--- src/rtl/bus_arbiter_pkg.sv ---
// Shared bus definitions for the two-master arbiter: widths, burst default,
// FSM state encodings and the per-master request bundle.
package bus_arbiter_pkg;

  localparam int BUS_ADDR_W    = 8;
  localparam int BUS_DATA_W    = 32;
  localparam int BURST_MAX_DEF = 16;

  // Arbiter FSM encodings; the state register is one bit wide.
  localparam logic [0:0] ST_M0_GRANT = 1'b0;
  localparam logic [0:0] ST_M1_GRANT = 1'b1;

  // One master's view of the shared bus.
  typedef struct packed {
    logic                  req;
    logic                  wr;
    logic [BUS_ADDR_W-1:0] addr;
    logic [BUS_DATA_W-1:0] dout;
  } bus_req_t;

  // A read is active only when the bus is requested and not writing.
  function automatic logic is_read(input logic req, input logic wr);
    return req & ~wr;
  endfunction

endpackage

--- src/rtl/bus_arbiter_if.sv ---
// Bus bundle shared by both masters, the arbiter and the slave side.
//
// Handshake: a master holds req high for as long as it wants the bus and
// may drive wr/address/dout only while its grant is high. Grants are
// registered, so a master raising req sees its grant at the earliest on
// the following cycle; exactly one grant is high in every cycle. Read data
// on m_din belongs to the read that was on the bus one cycle earlier.
interface bus_arbiter_if;
  import bus_arbiter_pkg::*;

  // Master 0 (host) and master 1 (DMAC) requests.
  logic                  m0_req;
  logic                  m0_wr;
  logic [BUS_ADDR_W-1:0] m0_address;
  logic [BUS_DATA_W-1:0] m0_dout;
  logic                  m1_req;
  logic                  m1_wr;
  logic [BUS_ADDR_W-1:0] m1_address;
  logic [BUS_DATA_W-1:0] m1_dout;

  // Ownership and the muxed bus toward the decoder and slaves.
  logic                  m0_grant;
  logic                  m1_grant;
  logic                  m_req;
  logic                  m_wr;
  logic [BUS_ADDR_W-1:0] m_address;
  logic [BUS_DATA_W-1:0] m_dout;

  // Decoder selects, slave read data and steered return data.
  logic                  s0_sel;
  logic                  s1_sel;
  logic                  s2_sel;
  logic                  s3_sel;
  logic [BUS_DATA_W-1:0] s0_dout;
  logic [BUS_DATA_W-1:0] s1_dout;
  logic [BUS_DATA_W-1:0] s2_dout;
  logic [BUS_DATA_W-1:0] s3_dout;
  logic [BUS_DATA_W-1:0] m_din;

  // Current arbiter FSM state, for observation only.
  logic [0:0]            dbg_state;

  // The arbiter masters the shared bus: it drives grants, m_* and m_din.
  modport master (
    input  m0_req, m0_wr, m0_address, m0_dout,
    input  m1_req, m1_wr, m1_address, m1_dout,
    input  s0_sel, s1_sel, s2_sel, s3_sel,
    input  s0_dout, s1_dout, s2_dout, s3_dout,
    output m0_grant, m1_grant,
    output m_req, m_wr, m_address, m_dout,
    output m_din, dbg_state
  );

  // The surrounding system: requesting masters, decoder and slaves.
  modport slave (
    output m0_req, m0_wr, m0_address, m0_dout,
    output m1_req, m1_wr, m1_address, m1_dout,
    output s0_sel, s1_sel, s2_sel, s3_sel,
    output s0_dout, s1_dout, s2_dout, s3_dout,
    input  m0_grant, m1_grant,
    input  m_req, m_wr, m_address, m_dout,
    input  m_din, dbg_state
  );

endinterface

--- src/rtl/bus_rd_mux.sv ---
// Read-data steering: registers which slave answered a bus read and
// returns that slave's data one cycle later.
module bus_rd_mux
  import bus_arbiter_pkg::*;
(
  input  logic                  clk,
  input  logic                  reset,
  input  logic                  m_req_i,
  input  logic                  m_wr_i,
  input  logic [3:0]            sel_i,
  input  logic [BUS_DATA_W-1:0] s0_dout_i,
  input  logic [BUS_DATA_W-1:0] s1_dout_i,
  input  logic [BUS_DATA_W-1:0] s2_dout_i,
  input  logic [BUS_DATA_W-1:0] s3_dout_i,
  output logic [BUS_DATA_W-1:0] m_din_o
);

  logic [3:0] rsel_q;
  logic [3:0] rsel_d;

  // Only a live read leaves a slave selected for the data return.
  always_comb begin
    rsel_d = sel_i & {4{is_read(m_req_i, m_wr_i)}};
  end

  // Capture the read select every cycle; reset drops any pending return.
  always_ff @(posedge clk) begin
    if (reset) begin
      rsel_q <= 4'b0000;
    end else begin
      rsel_q <= rsel_d;
    end
  end

  // Steer exactly one slave; zero or several selects return zero.
  always_comb begin
    m_din_o = '0;
    case (rsel_q)
      4'b0001: m_din_o = s0_dout_i;
      4'b0010: m_din_o = s1_dout_i;
      4'b0100: m_din_o = s2_dout_i;
      4'b1000: m_din_o = s3_dout_i;
      default: m_din_o = '0;
    endcase
  end

endmodule

--- src/rtl/bus_arbiter.sv ---
// Two-master bus arbiter. Master 0 (host) owns the bus by default; master 1
// (DMAC) gets it when M0 is idle and keeps it for at most BURST_MAX cycles
// of M0 waiting. Also muxes the owner's signals onto the shared bus and
// returns slave read data through bus_rd_mux.
module bus_arbiter
  import bus_arbiter_pkg::*;
#(
  parameter int BURST_MAX = BURST_MAX_DEF
) (
  input  logic          clk,
  input  logic          reset,
  bus_arbiter_if.master bus
);

  localparam int CNT_W = (BURST_MAX > 1) ? $clog2(BURST_MAX) : 1;
  localparam logic [CNT_W-1:0] CNT_LAST = CNT_W'(BURST_MAX - 1);

  logic [0:0]       state_q;
  logic [0:0]       state_d;
  logic [CNT_W-1:0] burst_q;
  logic [CNT_W-1:0] burst_d;

  bus_req_t m0_bus;
  bus_req_t m1_bus;
  bus_req_t own_bus;

  assign m0_bus = '{req: bus.m0_req, wr: bus.m0_wr,
                    addr: bus.m0_address, dout: bus.m0_dout};
  assign m1_bus = '{req: bus.m1_req, wr: bus.m1_wr,
                    addr: bus.m1_address, dout: bus.m1_dout};

  // Next-state: M0 wins ties; M1 yields when done or its burst is used up.
  always_comb begin
    state_d = state_q;
    case (state_q)
      ST_M0_GRANT: begin
        if (!bus.m0_req && bus.m1_req) begin
          state_d = ST_M1_GRANT;
        end
      end
      ST_M1_GRANT: begin
        if (!bus.m1_req) begin
          state_d = ST_M0_GRANT;
        end else if (bus.m0_req && (burst_q == CNT_LAST)) begin
          state_d = ST_M0_GRANT;
        end
      end
      default: state_d = ST_M0_GRANT;
    endcase
  end

  // Burst counter: counts M1 cycles during which M0 is waiting, holds while
  // M0 is idle, saturates, and restarts from zero on every new M1 tenure.
  always_comb begin
    burst_d = burst_q;
    if (state_q == ST_M0_GRANT || state_d == ST_M0_GRANT) begin
      burst_d = '0;
    end else if (bus.m0_req && (burst_q != CNT_LAST)) begin
      burst_d = burst_q + 1'b1;
    end
  end

  // State and counter registers; reset returns ownership to M0.
  always_ff @(posedge clk) begin
    if (reset) begin
      state_q <= ST_M0_GRANT;
      burst_q <= '0;
    end else begin
      state_q <= state_d;
      burst_q <= burst_d;
    end
  end

  // Moore grants and the owner's signals on the shared bus.
  always_comb begin
    own_bus = (state_q == ST_M1_GRANT) ? m1_bus : m0_bus;
  end

  assign bus.m0_grant  = (state_q == ST_M0_GRANT);
  assign bus.m1_grant  = (state_q == ST_M1_GRANT);
  assign bus.m_req     = own_bus.req;
  assign bus.m_wr      = own_bus.req & own_bus.wr;
  assign bus.m_address = own_bus.addr;
  assign bus.m_dout    = own_bus.dout;
  assign bus.dbg_state = state_q;

  bus_rd_mux u_rd_mux (
    .clk       (clk),
    .reset     (reset),
    .m_req_i   (bus.m_req),
    .m_wr_i    (bus.m_wr),
    .sel_i     ({bus.s3_sel, bus.s2_sel, bus.s1_sel, bus.s0_sel}),
    .s0_dout_i (bus.s0_dout),
    .s1_dout_i (bus.s1_dout),
    .s2_dout_i (bus.s2_dout),
    .s3_dout_i (bus.s3_dout),
    .m_din_o   (bus.m_din)
  );

endmodule

--- src/flat_wrapper.sv ---
// flat-port wrapper written by rule: the top's interface ports become plain ports
module bus_arbiter_flat import bus_arbiter_pkg::*;
#(
  parameter int BURST_MAX = BURST_MAX_DEF
)
  (clk, reset, bus_m0_req, bus_m0_wr, bus_m0_address, bus_m0_dout, bus_m1_req, bus_m1_wr, bus_m1_address, bus_m1_dout, bus_s0_sel, bus_s1_sel, bus_s2_sel, bus_s3_sel, bus_s0_dout, bus_s1_dout, bus_s2_dout, bus_s3_dout, bus_m0_grant, bus_m1_grant, bus_m_req, bus_m_wr, bus_m_address, bus_m_dout, bus_m_din, bus_dbg_state);
  bus_arbiter_if bus_i ();
  input  logic clk;
  input  logic reset;
  input wire logic [$bits(bus_i.m0_req)-1:0] bus_m0_req;
  input wire logic [$bits(bus_i.m0_wr)-1:0] bus_m0_wr;
  input wire logic [$bits(bus_i.m0_address)-1:0] bus_m0_address;
  input wire logic [$bits(bus_i.m0_dout)-1:0] bus_m0_dout;
  input wire logic [$bits(bus_i.m1_req)-1:0] bus_m1_req;
  input wire logic [$bits(bus_i.m1_wr)-1:0] bus_m1_wr;
  input wire logic [$bits(bus_i.m1_address)-1:0] bus_m1_address;
  input wire logic [$bits(bus_i.m1_dout)-1:0] bus_m1_dout;
  input wire logic [$bits(bus_i.s0_sel)-1:0] bus_s0_sel;
  input wire logic [$bits(bus_i.s1_sel)-1:0] bus_s1_sel;
  input wire logic [$bits(bus_i.s2_sel)-1:0] bus_s2_sel;
  input wire logic [$bits(bus_i.s3_sel)-1:0] bus_s3_sel;
  input wire logic [$bits(bus_i.s0_dout)-1:0] bus_s0_dout;
  input wire logic [$bits(bus_i.s1_dout)-1:0] bus_s1_dout;
  input wire logic [$bits(bus_i.s2_dout)-1:0] bus_s2_dout;
  input wire logic [$bits(bus_i.s3_dout)-1:0] bus_s3_dout;
  output wire logic [$bits(bus_i.m0_grant)-1:0] bus_m0_grant;
  output wire logic [$bits(bus_i.m1_grant)-1:0] bus_m1_grant;
  output wire logic [$bits(bus_i.m_req)-1:0] bus_m_req;
  output wire logic [$bits(bus_i.m_wr)-1:0] bus_m_wr;
  output wire logic [$bits(bus_i.m_address)-1:0] bus_m_address;
  output wire logic [$bits(bus_i.m_dout)-1:0] bus_m_dout;
  output wire logic [$bits(bus_i.m_din)-1:0] bus_m_din;
  output wire logic [$bits(bus_i.dbg_state)-1:0] bus_dbg_state;
  assign bus_i.m0_req = bus_m0_req;
  assign bus_i.m0_wr = bus_m0_wr;
  assign bus_i.m0_address = bus_m0_address;
  assign bus_i.m0_dout = bus_m0_dout;
  assign bus_i.m1_req = bus_m1_req;
  assign bus_i.m1_wr = bus_m1_wr;
  assign bus_i.m1_address = bus_m1_address;
  assign bus_i.m1_dout = bus_m1_dout;
  assign bus_i.s0_sel = bus_s0_sel;
  assign bus_i.s1_sel = bus_s1_sel;
  assign bus_i.s2_sel = bus_s2_sel;
  assign bus_i.s3_sel = bus_s3_sel;
  assign bus_i.s0_dout = bus_s0_dout;
  assign bus_i.s1_dout = bus_s1_dout;
  assign bus_i.s2_dout = bus_s2_dout;
  assign bus_i.s3_dout = bus_s3_dout;
  assign bus_m0_grant = bus_i.m0_grant;
  assign bus_m1_grant = bus_i.m1_grant;
  assign bus_m_req = bus_i.m_req;
  assign bus_m_wr = bus_i.m_wr;
  assign bus_m_address = bus_i.m_address;
  assign bus_m_dout = bus_i.m_dout;
  assign bus_m_din = bus_i.m_din;
  assign bus_dbg_state = bus_i.dbg_state;
  bus_arbiter #(.BURST_MAX(BURST_MAX)) u_core (.clk(clk), .reset(reset), .bus(bus_i));
endmodule
--- config.mk ---
export PLATFORM = ihp-sg13g2
export DESIGN_NAME = bus_arbiter_flat
export DESIGN_NICKNAME = d
export VERILOG_FILES = /design/src/rtl/bus_arbiter_pkg.sv /design/src/rtl/bus_arbiter_if.sv /design/src/rtl/bus_rd_mux.sv /design/src/rtl/bus_arbiter.sv /design/src/flat_wrapper.sv
export SDC_FILE = /design/constraint.sdc
export NUM_CORES = 1
export LEC_CHECK = 0
export ABC_AREA = 0
export BUFFER_PORTS_ARGS = -buffer_cell sg13g2_buf_2
export CAP_MARGIN = 15
export CORE_MARGIN = 20
export CORE_UTILIZATION = 42
export DETAILED_ROUTE_END_ITERATION = 8
export PLACE_DENSITY = 0.87
export RECOVER_POWER = 50
export REMOVE_ABC_BUFFERS = 1
export SYNTH_ARGS = -nofsm -noshare
export SYNTH_HDL_FRONTEND = slang
export SYNTH_SLANG_ARGS = --single-unit
--- constraint.sdc ---
create_clock -name clk -period 1.9 [get_ports clk]
set_clock_uncertainty 0.2 [all_clocks]
set_input_delay 0.19 -clock clk [delete_from_list [all_inputs] [get_ports clk]]
set_output_delay 0.19 -clock clk [all_outputs]
set_load 0.005 [all_outputs]
==> reports/results.ini, run 1 <==
[cells_and_area]
final_cell_area_um2=6840
final_cells=646
antenna_cells=0
area_growth_pct=58.1
drive_gt1_frac=0.420
layout_commonest_cell=buf_2
layout_common_cells=buf_2, nand3_1, buf_1, nand3b_1, mux2_1
nNetsFinal=865

[worst_setup_path]
cp_num_buf_inv=4
critPathLaunch=u_core.u_rd_mux.rsel_q[1]
cpLargestDelayFamily=buffers and inverters
crit_slowest_cell=dfrbpq_1
max_stage_delay_ns=0.24
critical_path.startpoint_type=flip-flop
critPathKind=reg2out
cp_common_cell=buf_1
crit_required_ns=1.51
worstSetupEndpointType=output port
cp_cell_sequence=buf_1, buf_1, buf_1, nand3b_1, a21o_1, nand3_1, buf_2
crit_arrival_ns=1.37
path_max_fanout=8
worstReg2RegStart=u_core.bus.dbg_state

[routing]
wl_per_cell_um=31.1
drc=0
totalWireLength_um=20100
num_vias=3734
routed_via_density=5.78
drt-pass1-iter-count=5
drt_iter0_markers=232
ant_nets=0

[yosys]
synth_area_um2=4320
ys.flop_type=dfrbpq_1
synth_cell_types=27
yosys_warnings=1
syn_inst=324
ys_seq_area_frac=0.102
ys_seq_elements=9
avgSynthCellArea_um2=13.3

[clock_network]
cts_tree=built
cts_buffers=3
cts-htree-levels=1
postCtsSetupRepairBufs=0
ctsRootBufferMaster=buf_4
path_clk_slew_ns=0.04
insertion_delay_ns=0.17
clock-sinks=9
clock_path_buffers=2
cts_resized=0
cts_hold_buf=7

[global_routing]
grt_max_degree=9
overflow=0
grt_usage=0.129
antenna_found_initial=0
grt_pass1_vias=3541
grt_pass1_wl_um=27900

[power_and_ir_drop]
peakVddDrop_mv=3.18
p_clk_frac=0.129
power_mw=0.792
powerDensity_nw_per_um2=116
leakagePower_nw=235
switching_share=0.275
power.switching_mw=0.218
seq_power_share=0.333
power_frac_comb=0.537
p_int_mw=0.574

[timing]
slew_violations=0
finalSetupViolations=0
drv_fanout=0
rsz0062_at_grt=no
slew_headroom=0.864
worst_pin_slew_ns=0.341
hold_viol_final=0
period_share=0.925
fmax_mhz=569
setup_tns_ns=0
period_needed_ns=1.76

[floorplanning]
die_w_um=141
coreArea_um2=9950
die-height_um=141
tap_cells=0
start_util=0.434
ios=295
die_area_um2=20000
rows=26

[place]
place_congestion=0.667
dpl_cell_area_um2=6740
post-place-cells=635
io_buffers=294
dpl.hpwl_um=18100

[job]
max_cap_violations=0

[min_path]
holdCritStartpoint=bus_m0_req
hp-class=in2reg

[outcome]
status=completed

synthesized netlist by cell type (2+ instances only):
master    number  area, um2
a21o_1        33        419
buf_1          2       14.5
buf_2         14        127
buf_4          4       58.1
buf_8         18        425
dfrbpq_1       9        441
inv_1          7       38.1
mux2_1        40        726
nand2_1        3       21.8
nand3_1       97        880
nand3b_1      64        813
nor2_1         6       43.5
nor2_2         3       32.7
nor2b_1        5       45.4
nor3_1         4       36.3
or2_2          2       21.8
xnor2_1        2       29.0
xor2_1         2       29.0
through the flow:
| step | setup WS (ns) | util | hold WS, ns |
|---|---|---|---|
| floorplan | -0.0491 | - | 0.0481 |
| global placement | 0.426 | 0.677 | 0.122 |
| detailed placement | 0.364 | 0.677 | 0.142 |
| CTS | 0.167 | 0.693 | 0.0390 |
| global route | 0.0581 | 0.687 | 0.0636 |
| finish | 0.142 | 0.687 | 0.0472 |
power groups by stage:
| stage | clock [mW] | sequential [mW] | combinational (mW) |
|---|---|---|---|
| after global placement | 0 | 0.266 | 0.410 |
| after global routing | 0.114 | 0.264 | 0.455 |
| after floorplan | 0 | 0.280 | 0.138 |
| after detailed placement | 0 | 0.267 | 0.423 |
| final | 0.103 | 0.264 | 0.426 |
| after CTS | 0.106 | 0.264 | 0.431 |
state kept, by name, summed over array words and instances (netlist names):
register                count
u_core.burst_q              4
u_core.u_rd_mux.rsel_q      4
u_core.bus.dbg_state        1
worst register-to-register path: cells and delay by family (launching register included):
kind	cells	stage delay [ns]
DFF	1	0.23
buffers and inverters	2	0.55
and+or+nand+nor	2	0.25
AOI/OAI and AO/OA	1	0.16
routing by layer:
| metal | global-route usage | wire length, um | vias up |
|---|---|---|---|
| Metal1 | - | - | 1816 |
| Metal2 | 0.337 | 10200 | 1741 |
| Metal3 | 0.194 | 8760 | 177 |
| Metal4 | 0.00379 | 1090 | 0 |
| Metal5 | 0 | 0 | - |
cell type report:
| cell class | count | area, um2 |
|---|---|---|
| repair buffers | 349 | 3080 |
| flip-flops and latches | 9 | 441 |
| inverters | 7 | 38.1 |
| multi-input cells | 268 | 3160 |
| clock buffers | 3 | 43.5 |
| fillers | 554 | 3120 |
| tie cells | 9 | 65.3 |
| clock inverters | 1 | 5.44 |
path summary, 6_finish.rpt:
| check | to | slack, ns | cells past startpoint |
|---|---|---|---|
| setup / recovery | bus_m_din[28] | 0.14 | 7 |
| hold / removal | u_core.burst_q[0] | 0.05 | 3 |
| setup reg to reg | u_core.u_rd_mux.rsel_q[3] | 0.39 | 5 |
| hold reg to reg | u_core.bus.dbg_state | 0.15 | 3 |
logic make-up (layout without fill, tap and decap cells):
family                 Yosys count  after routing  synth area share
flip-flops                       9              9             0.102
multiplexers                    40             40             0.168
AO/OA/AOI/OAI                   35             35             0.102
XOR/XNOR                         4              4            0.0134
buffers and inverters           46            360             0.164
other                            1              9           0.00168
AND/OR/NAND/NOR                189            189             0.450
Note: power is estimated with default switching activity, not from simulation.
==> inputs of run 2 (changes only) <==
- ABC_AREA: 0 -> 1
- CORE_UTILIZATION: 42 -> 40
==> reports/results.ini, run 2 <==
[place]
place_congestion=0.757  ; +13%
dpl_cell_area_um2=6400  ; -5.1%
dpl.hpwl_um=16900  ; -6.1%
io_buffers=294  ; unchanged
post-place-cells=651  ; +2.5%

[job]
max_cap_violations=0  ; unchanged

[clock_network]
clock-sinks=9  ; unchanged
clock_path_buffers=2  ; unchanged
postCtsSetupRepairBufs=0  ; unchanged
insertion_delay_ns=0.16  ; about the same
cts_buffers=3  ; unchanged
path_clk_slew_ns=0.04  ; about the same
cts_resized=0  ; unchanged
ctsRootBufferMaster=buf_4
cts-htree-levels=1  ; unchanged
cts_tree=built

[floorplanning]
die_w_um=138  ; -2.2%
tap_cells=0  ; unchanged
die-height_um=138  ; -2.2%
rows=25  ; -3.8%
ios=295  ; unchanged
coreArea_um2=9250  ; -7.0%
start_util=0.418  ; -0.0159
die_area_um2=19200  ; -4.3%

[cells_and_area]
layout_commonest_cell=buf_2
post-route-util=0.704  ; +0.0167
nNetsFinal=882  ; +2.0%
area_growth_pct=68.1
num-fill-cells=515  ; -7.0%
antenna_cells=0  ; unchanged
final_cell_area_um2=6510  ; -4.8%
layout_common_cells=buf_2, nor2b_1, nor2_1, buf_1, mux2_1
final_cells=663  ; +2.6%
drive_gt1_frac=0.412  ; -0.00774
ff_latch_area_um2=441  ; unchanged
multi_input_area_um2=2940  ; -7.2%

[global_routing]
grt_usage=0.129  ; -0.000199
grt_max_degree=9  ; unchanged
overflow=0  ; unchanged
grt_pass1_wl_um=26500  ; -4.9%
antenna_found_initial=0  ; unchanged
grt_pass1_vias=3256  ; -8.0%

[yosys]
synth_cell_types=23  ; -15%
ys_seq_elements=9  ; unchanged
synth.area.top_cells=nor2b_1, mux2_1, nor2_1, dfrbpq_1, buf_8
avgSynthCellArea_um2=11.3  ; -16%
yosys_warnings=1  ; unchanged
ys_seq_area_frac=0.114  ; +0.0119
syn_inst=344  ; +6.2%
netlist.area_leader.share=0.293  ; +0.0894
synth_commonest_cells=nor2b_1, nor2_1, mux2_1
synth_area_um2=3870  ; -10%
ys.flop_type=dfrbpq_1
yosysMostFrequentCell=nor2b_1
yosysTopAreaCell=nor2b_1

[timing]
hold_viol_final=0  ; unchanged
period_share=0.876  ; -0.0490
rsz0062_at_grt=no
fmax_mhz=601  ; +5.6%
worst_pin_slew_ns=0.412  ; +0.0707 ns
holdWs_ns=0.0663  ; +0.0191 ns
drv_fanout=0  ; unchanged
slew_headroom=0.836  ; -0.0282
slew_violations=0  ; unchanged
period_needed_ns=1.67  ; -0.0930 ns
finalSetupViolations=0  ; unchanged
setup_tns_ns=0  ; unchanged

[routing]
routed_via_density=4.87  ; -16%
ant_nets=0  ; unchanged
wl_per_cell_um=28.5  ; -8.3%
drc=0  ; unchanged
drt-pass1-iter-count=4  ; -1
totalWireLength_um=18900  ; -5.9%
drt_iter0_markers=200  ; -14%
num_vias=3228  ; -14%

[outcome]
status=completed

[power_and_ir_drop]
powerDensity_nw_per_um2=122  ; +5.7%
peakVddDrop_mv=1.54  ; -52%
leakagePower_nw=217  ; -7.7%

[worst_setup_path]
critPathKind=reg2out
path_max_fanout=8  ; unchanged
crit_arrival_ns=1.28  ; -0.09 ns
crit_required_ns=1.51  ; about the same
critical_path.startpoint_type=flip-flop
worstReg2RegStart=u_core.bus.dbg_state
worstSetupEndpointType=output port
critPathLaunch=u_core.bus.dbg_state

[min_path]
holdCritStartpoint=bus_m0_req
hp-class=in2reg

## run 2: cell types whose count changed after synthesis, moves of 33 or more
cell	previous run	this run
nor2b_1	5	125
nand3_1	97	7
nand3b_1	64	0
nor2_1	6	66
nand2_1	3	37
a21o_1	33	0
## run 2: per-layer routing
metal / global-route usage / up-vias / routed length [um]
Metal1: - / 1706 / -
Metal2: 0.277 / 1435 / 8240
Metal3: 0.242 / 85 / 10300
Metal4: 0 / 2 / 368
Metal5: 0 / - / 38
## run 2: cell families after synthesis
group,after synthesis,share of synthesized area
muxes,40,0.187
xor gates and xnor gates,1,0.00375
buffers and inverters,33,0.125
AOI/OAI and AO/OA,7,0.0169
and+or+nand+nor,253,0.552
other,1,0.00187
DFF,9,0.114
## run 2: critical path: stages (launching register included)
cell and delay [ns]:
dfrbpq_1 0.32, buf_1 0.24, buf_1 0.24, mux2_1 0.22, buf_2 0.09
## run 2: final cells by class
| class | instances | area share |
|---|---|---|
| multi-input combinational | 301 | 0.451 |
| clock buffer | 3 | 0.00669 |
| sequential | 9 | 0.0677 |
| tie | 9 | 0.0100 |
| clock inverter | 1 | 0.000836 |
| inverter | 11 | 0.0114 |
| timing repair buffer | 329 | 0.452 |
## run 2: final timing paths
check,endpoint,slack [ns],depth (start not counted)
setup / recovery,bus_m_dout[9],0.23,4
hold / removal,u_core.burst_q[1],0.07,3
setup reg to reg,u_core.u_rd_mux.rsel_q[3],0.42,5
hold reg to reg,u_core.burst_q[3],0.13,2
## run 2: power breakdown
group | switching (mW) | internal (mW)
Combinational | 0.150 | 0.281
Sequential | 0.00301 | 0.260
Clock | 0.0429 | 0.0594
## run 2: repair_timing
action / 4_1_cts / 5_1_grt
hold buffers: 8 / 0
endpoints found under the hold margin: 5 / 0
setup endpoints to repair: 0 / 0
## run 2: stage by stage
| stage | power [mW] | setup slack [ns] |
|---|---|---|
| 3_3_place_gp | 0.681 | 0.423 |
| 4_1_cts | 0.806 | 0.225 |
| 6_report | 0.797 | 0.235 |
| 2_1_floorplan | 0.441 | 0.121 |
| 5_1_grt | 0.836 | 0.0479 |
| 3_5_place_dp | 0.693 | 0.419 |
==> inputs of run 3 (changes only) <==
- RECOVER_POWER: 50 -> 25
- SLEW_MARGIN: unset -> 10
==> reports/results.ini, run 3 (same netlist as run 2, synthesis figures left out) <==
[cells_and_area]
antenna_cells=0  ; unchanged
layout_commonest_cell=buf_2
layout_common_cells=buf_2, nor2b_1, nor2_1, mux2_1
nNetsFinal=882  ; unchanged
drive_gt1_frac=0.442  ; +0.0302
post-route-util=0.707  ; +0.00392
area_growth_pct=69.1
num-fill-cells=504  ; -2.1%

[routing]
ant_nets=0  ; unchanged
drc=0  ; unchanged
totalWireLength_um=18900  ; about the same
wl_per_cell_um=28.5  ; about the same
drt_iter0_markers=209  ; +4.5%
drt-pass1-iter-count=4  ; unchanged
num_vias=3237  ; +0.28%
routed_via_density=4.88  ; +0.28%

[worst_setup_path]
crit_arrival_ns=1.28  ; about the same
path_max_fanout=8  ; unchanged
cp_common_cell=buf_1
crit_required_ns=1.51  ; about the same
crit_slowest_cell=dfrbpq_1
cp_cell_sequence=buf_1, buf_1, mux2_1, buf_2
critical_path.startpoint_type=flip-flop
cpLargestDelayFamily=buffers and inverters
critPathKind=reg2out
worstSetupEndpointType=output port
cp_num_buf_inv=3  ; unchanged
max_stage_delay_ns=0.32  ; about the same

[clock_network]
ctsRootBufferMaster=buf_4
clock_path_buffers=2  ; unchanged
cts_resized=0  ; unchanged
cts-htree-levels=1  ; unchanged
cts_buffers=3  ; unchanged
clock-sinks=9  ; unchanged
insertion_delay_ns=0.16  ; about the same
cts_tree=built
postCtsSetupRepairBufs=0  ; unchanged
path_clk_slew_ns=0.04  ; about the same
cts_hold_buf=8  ; unchanged

[place]
io_buffers=294  ; unchanged
dpl.hpwl_um=16900  ; unchanged
place_ws_ns=0.419  ; unchanged
place_congestion=0.757  ; unchanged

[timing]
worst_pin_slew_ns=0.412  ; -0.000000238 ns
slew_headroom=0.836  ; unchanged
finalSetupViolations=0  ; unchanged
period_needed_ns=1.67  ; -0.0000670 ns
finalWorstSetupSlack_ns=0.235  ; +0.0000670 ns
hold_viol_final=0  ; unchanged
period_share=0.876  ; about the same
drv_fanout=0  ; unchanged
rsz0062_at_grt=no
holdWs_ns=0.0668  ; +0.000543 ns
slew_violations=0  ; unchanged
setup_tns_ns=0  ; unchanged
fmax_mhz=601  ; about the same

[floorplanning]
die-height_um=138  ; unchanged
ios=295  ; unchanged
die_area_um2=19200  ; unchanged
tap_cells=0  ; unchanged
start_util=0.418  ; unchanged
rows=25  ; unchanged
coreArea_um2=9250  ; unchanged
die_w_um=138  ; unchanged

[outcome]
status=completed

[power_and_ir_drop]
power_mw=0.803  ; +0.63%
powerDensity_nw_per_um2=123  ; about the same
leakagePower_nw=216  ; about the same
peakVddDrop_mv=1.44  ; -6.4%

[min_path]
hp-class=in2reg

[global_routing]
overflow=0  ; unchanged
grt_pass1_vias=3256  ; unchanged
grt_usage=0.129  ; unchanged
antenna_found_initial=0  ; unchanged
grt_pass1_wl_um=26500  ; unchanged
grt_max_degree=9  ; unchanged

[job]
max_cap_violations=0  ; unchanged

==> run 3: area by class of cell <==
type	count	area, um2	share of cell area
Inverter	11	74.4	0.0114
Clock inverter	1	5.44	0.000831
Timing Repair Buffer	329	2980	0.455
Tie cell	9	65.3	0.00998
Sequential cell	9	441	0.0674
Clock buffer	3	43.5	0.00665
Multi-Input combinational cell	301	2940	0.449
==> run 3: report_power, final <==
group          internal, mW  total, mW  switching [mW]
clock network        0.0594      0.101          0.0420
logic                 0.287      0.438           0.150
registers             0.260      0.264         0.00301
total                 0.607      0.803           0.195
==> run 3: routing by layer <==
layer | global-route usage | routed length [um] | vias up
Metal4 | 0 | 370 | 0
Metal2 | 0.277 | 8280 | 1433
Metal5 | 0 | 0 | -
Metal3 | 0.242 | 10300 | 97
Metal1 | - | - | 1707
==> run 3: worst min-delay path, delay by kind of cell <==
kind | cells | cell delay (ns)
buf+inv | 1 | 0.10
compound gates | 1 | 0.06
simple gates | 1 | 0.05
==> run 3: worst paths after layout <==
check	startpoint	to	slack [ns]	cells after the start
max	u_core.bus.dbg_state	bus_m_dout[9]	0.23	4
min	bus_m0_req	u_core.burst_q[1]	0.07	3
max reg2reg	u_core.bus.dbg_state	u_core.u_rd_mux.rsel_q[3]	0.42	5
min reg2reg	u_core.burst_q[3]	u_core.burst_q[3]	0.13	2
==> run 3: metrics by stage <==
stage	std cells	instance area, um2
2_1_floorplan	330	3520
3_3_place_gp	651	6400
3_5_place_dp	651	6400
4_1_cts	663	6580
5_1_grt	663	6550
6_report	663	6550
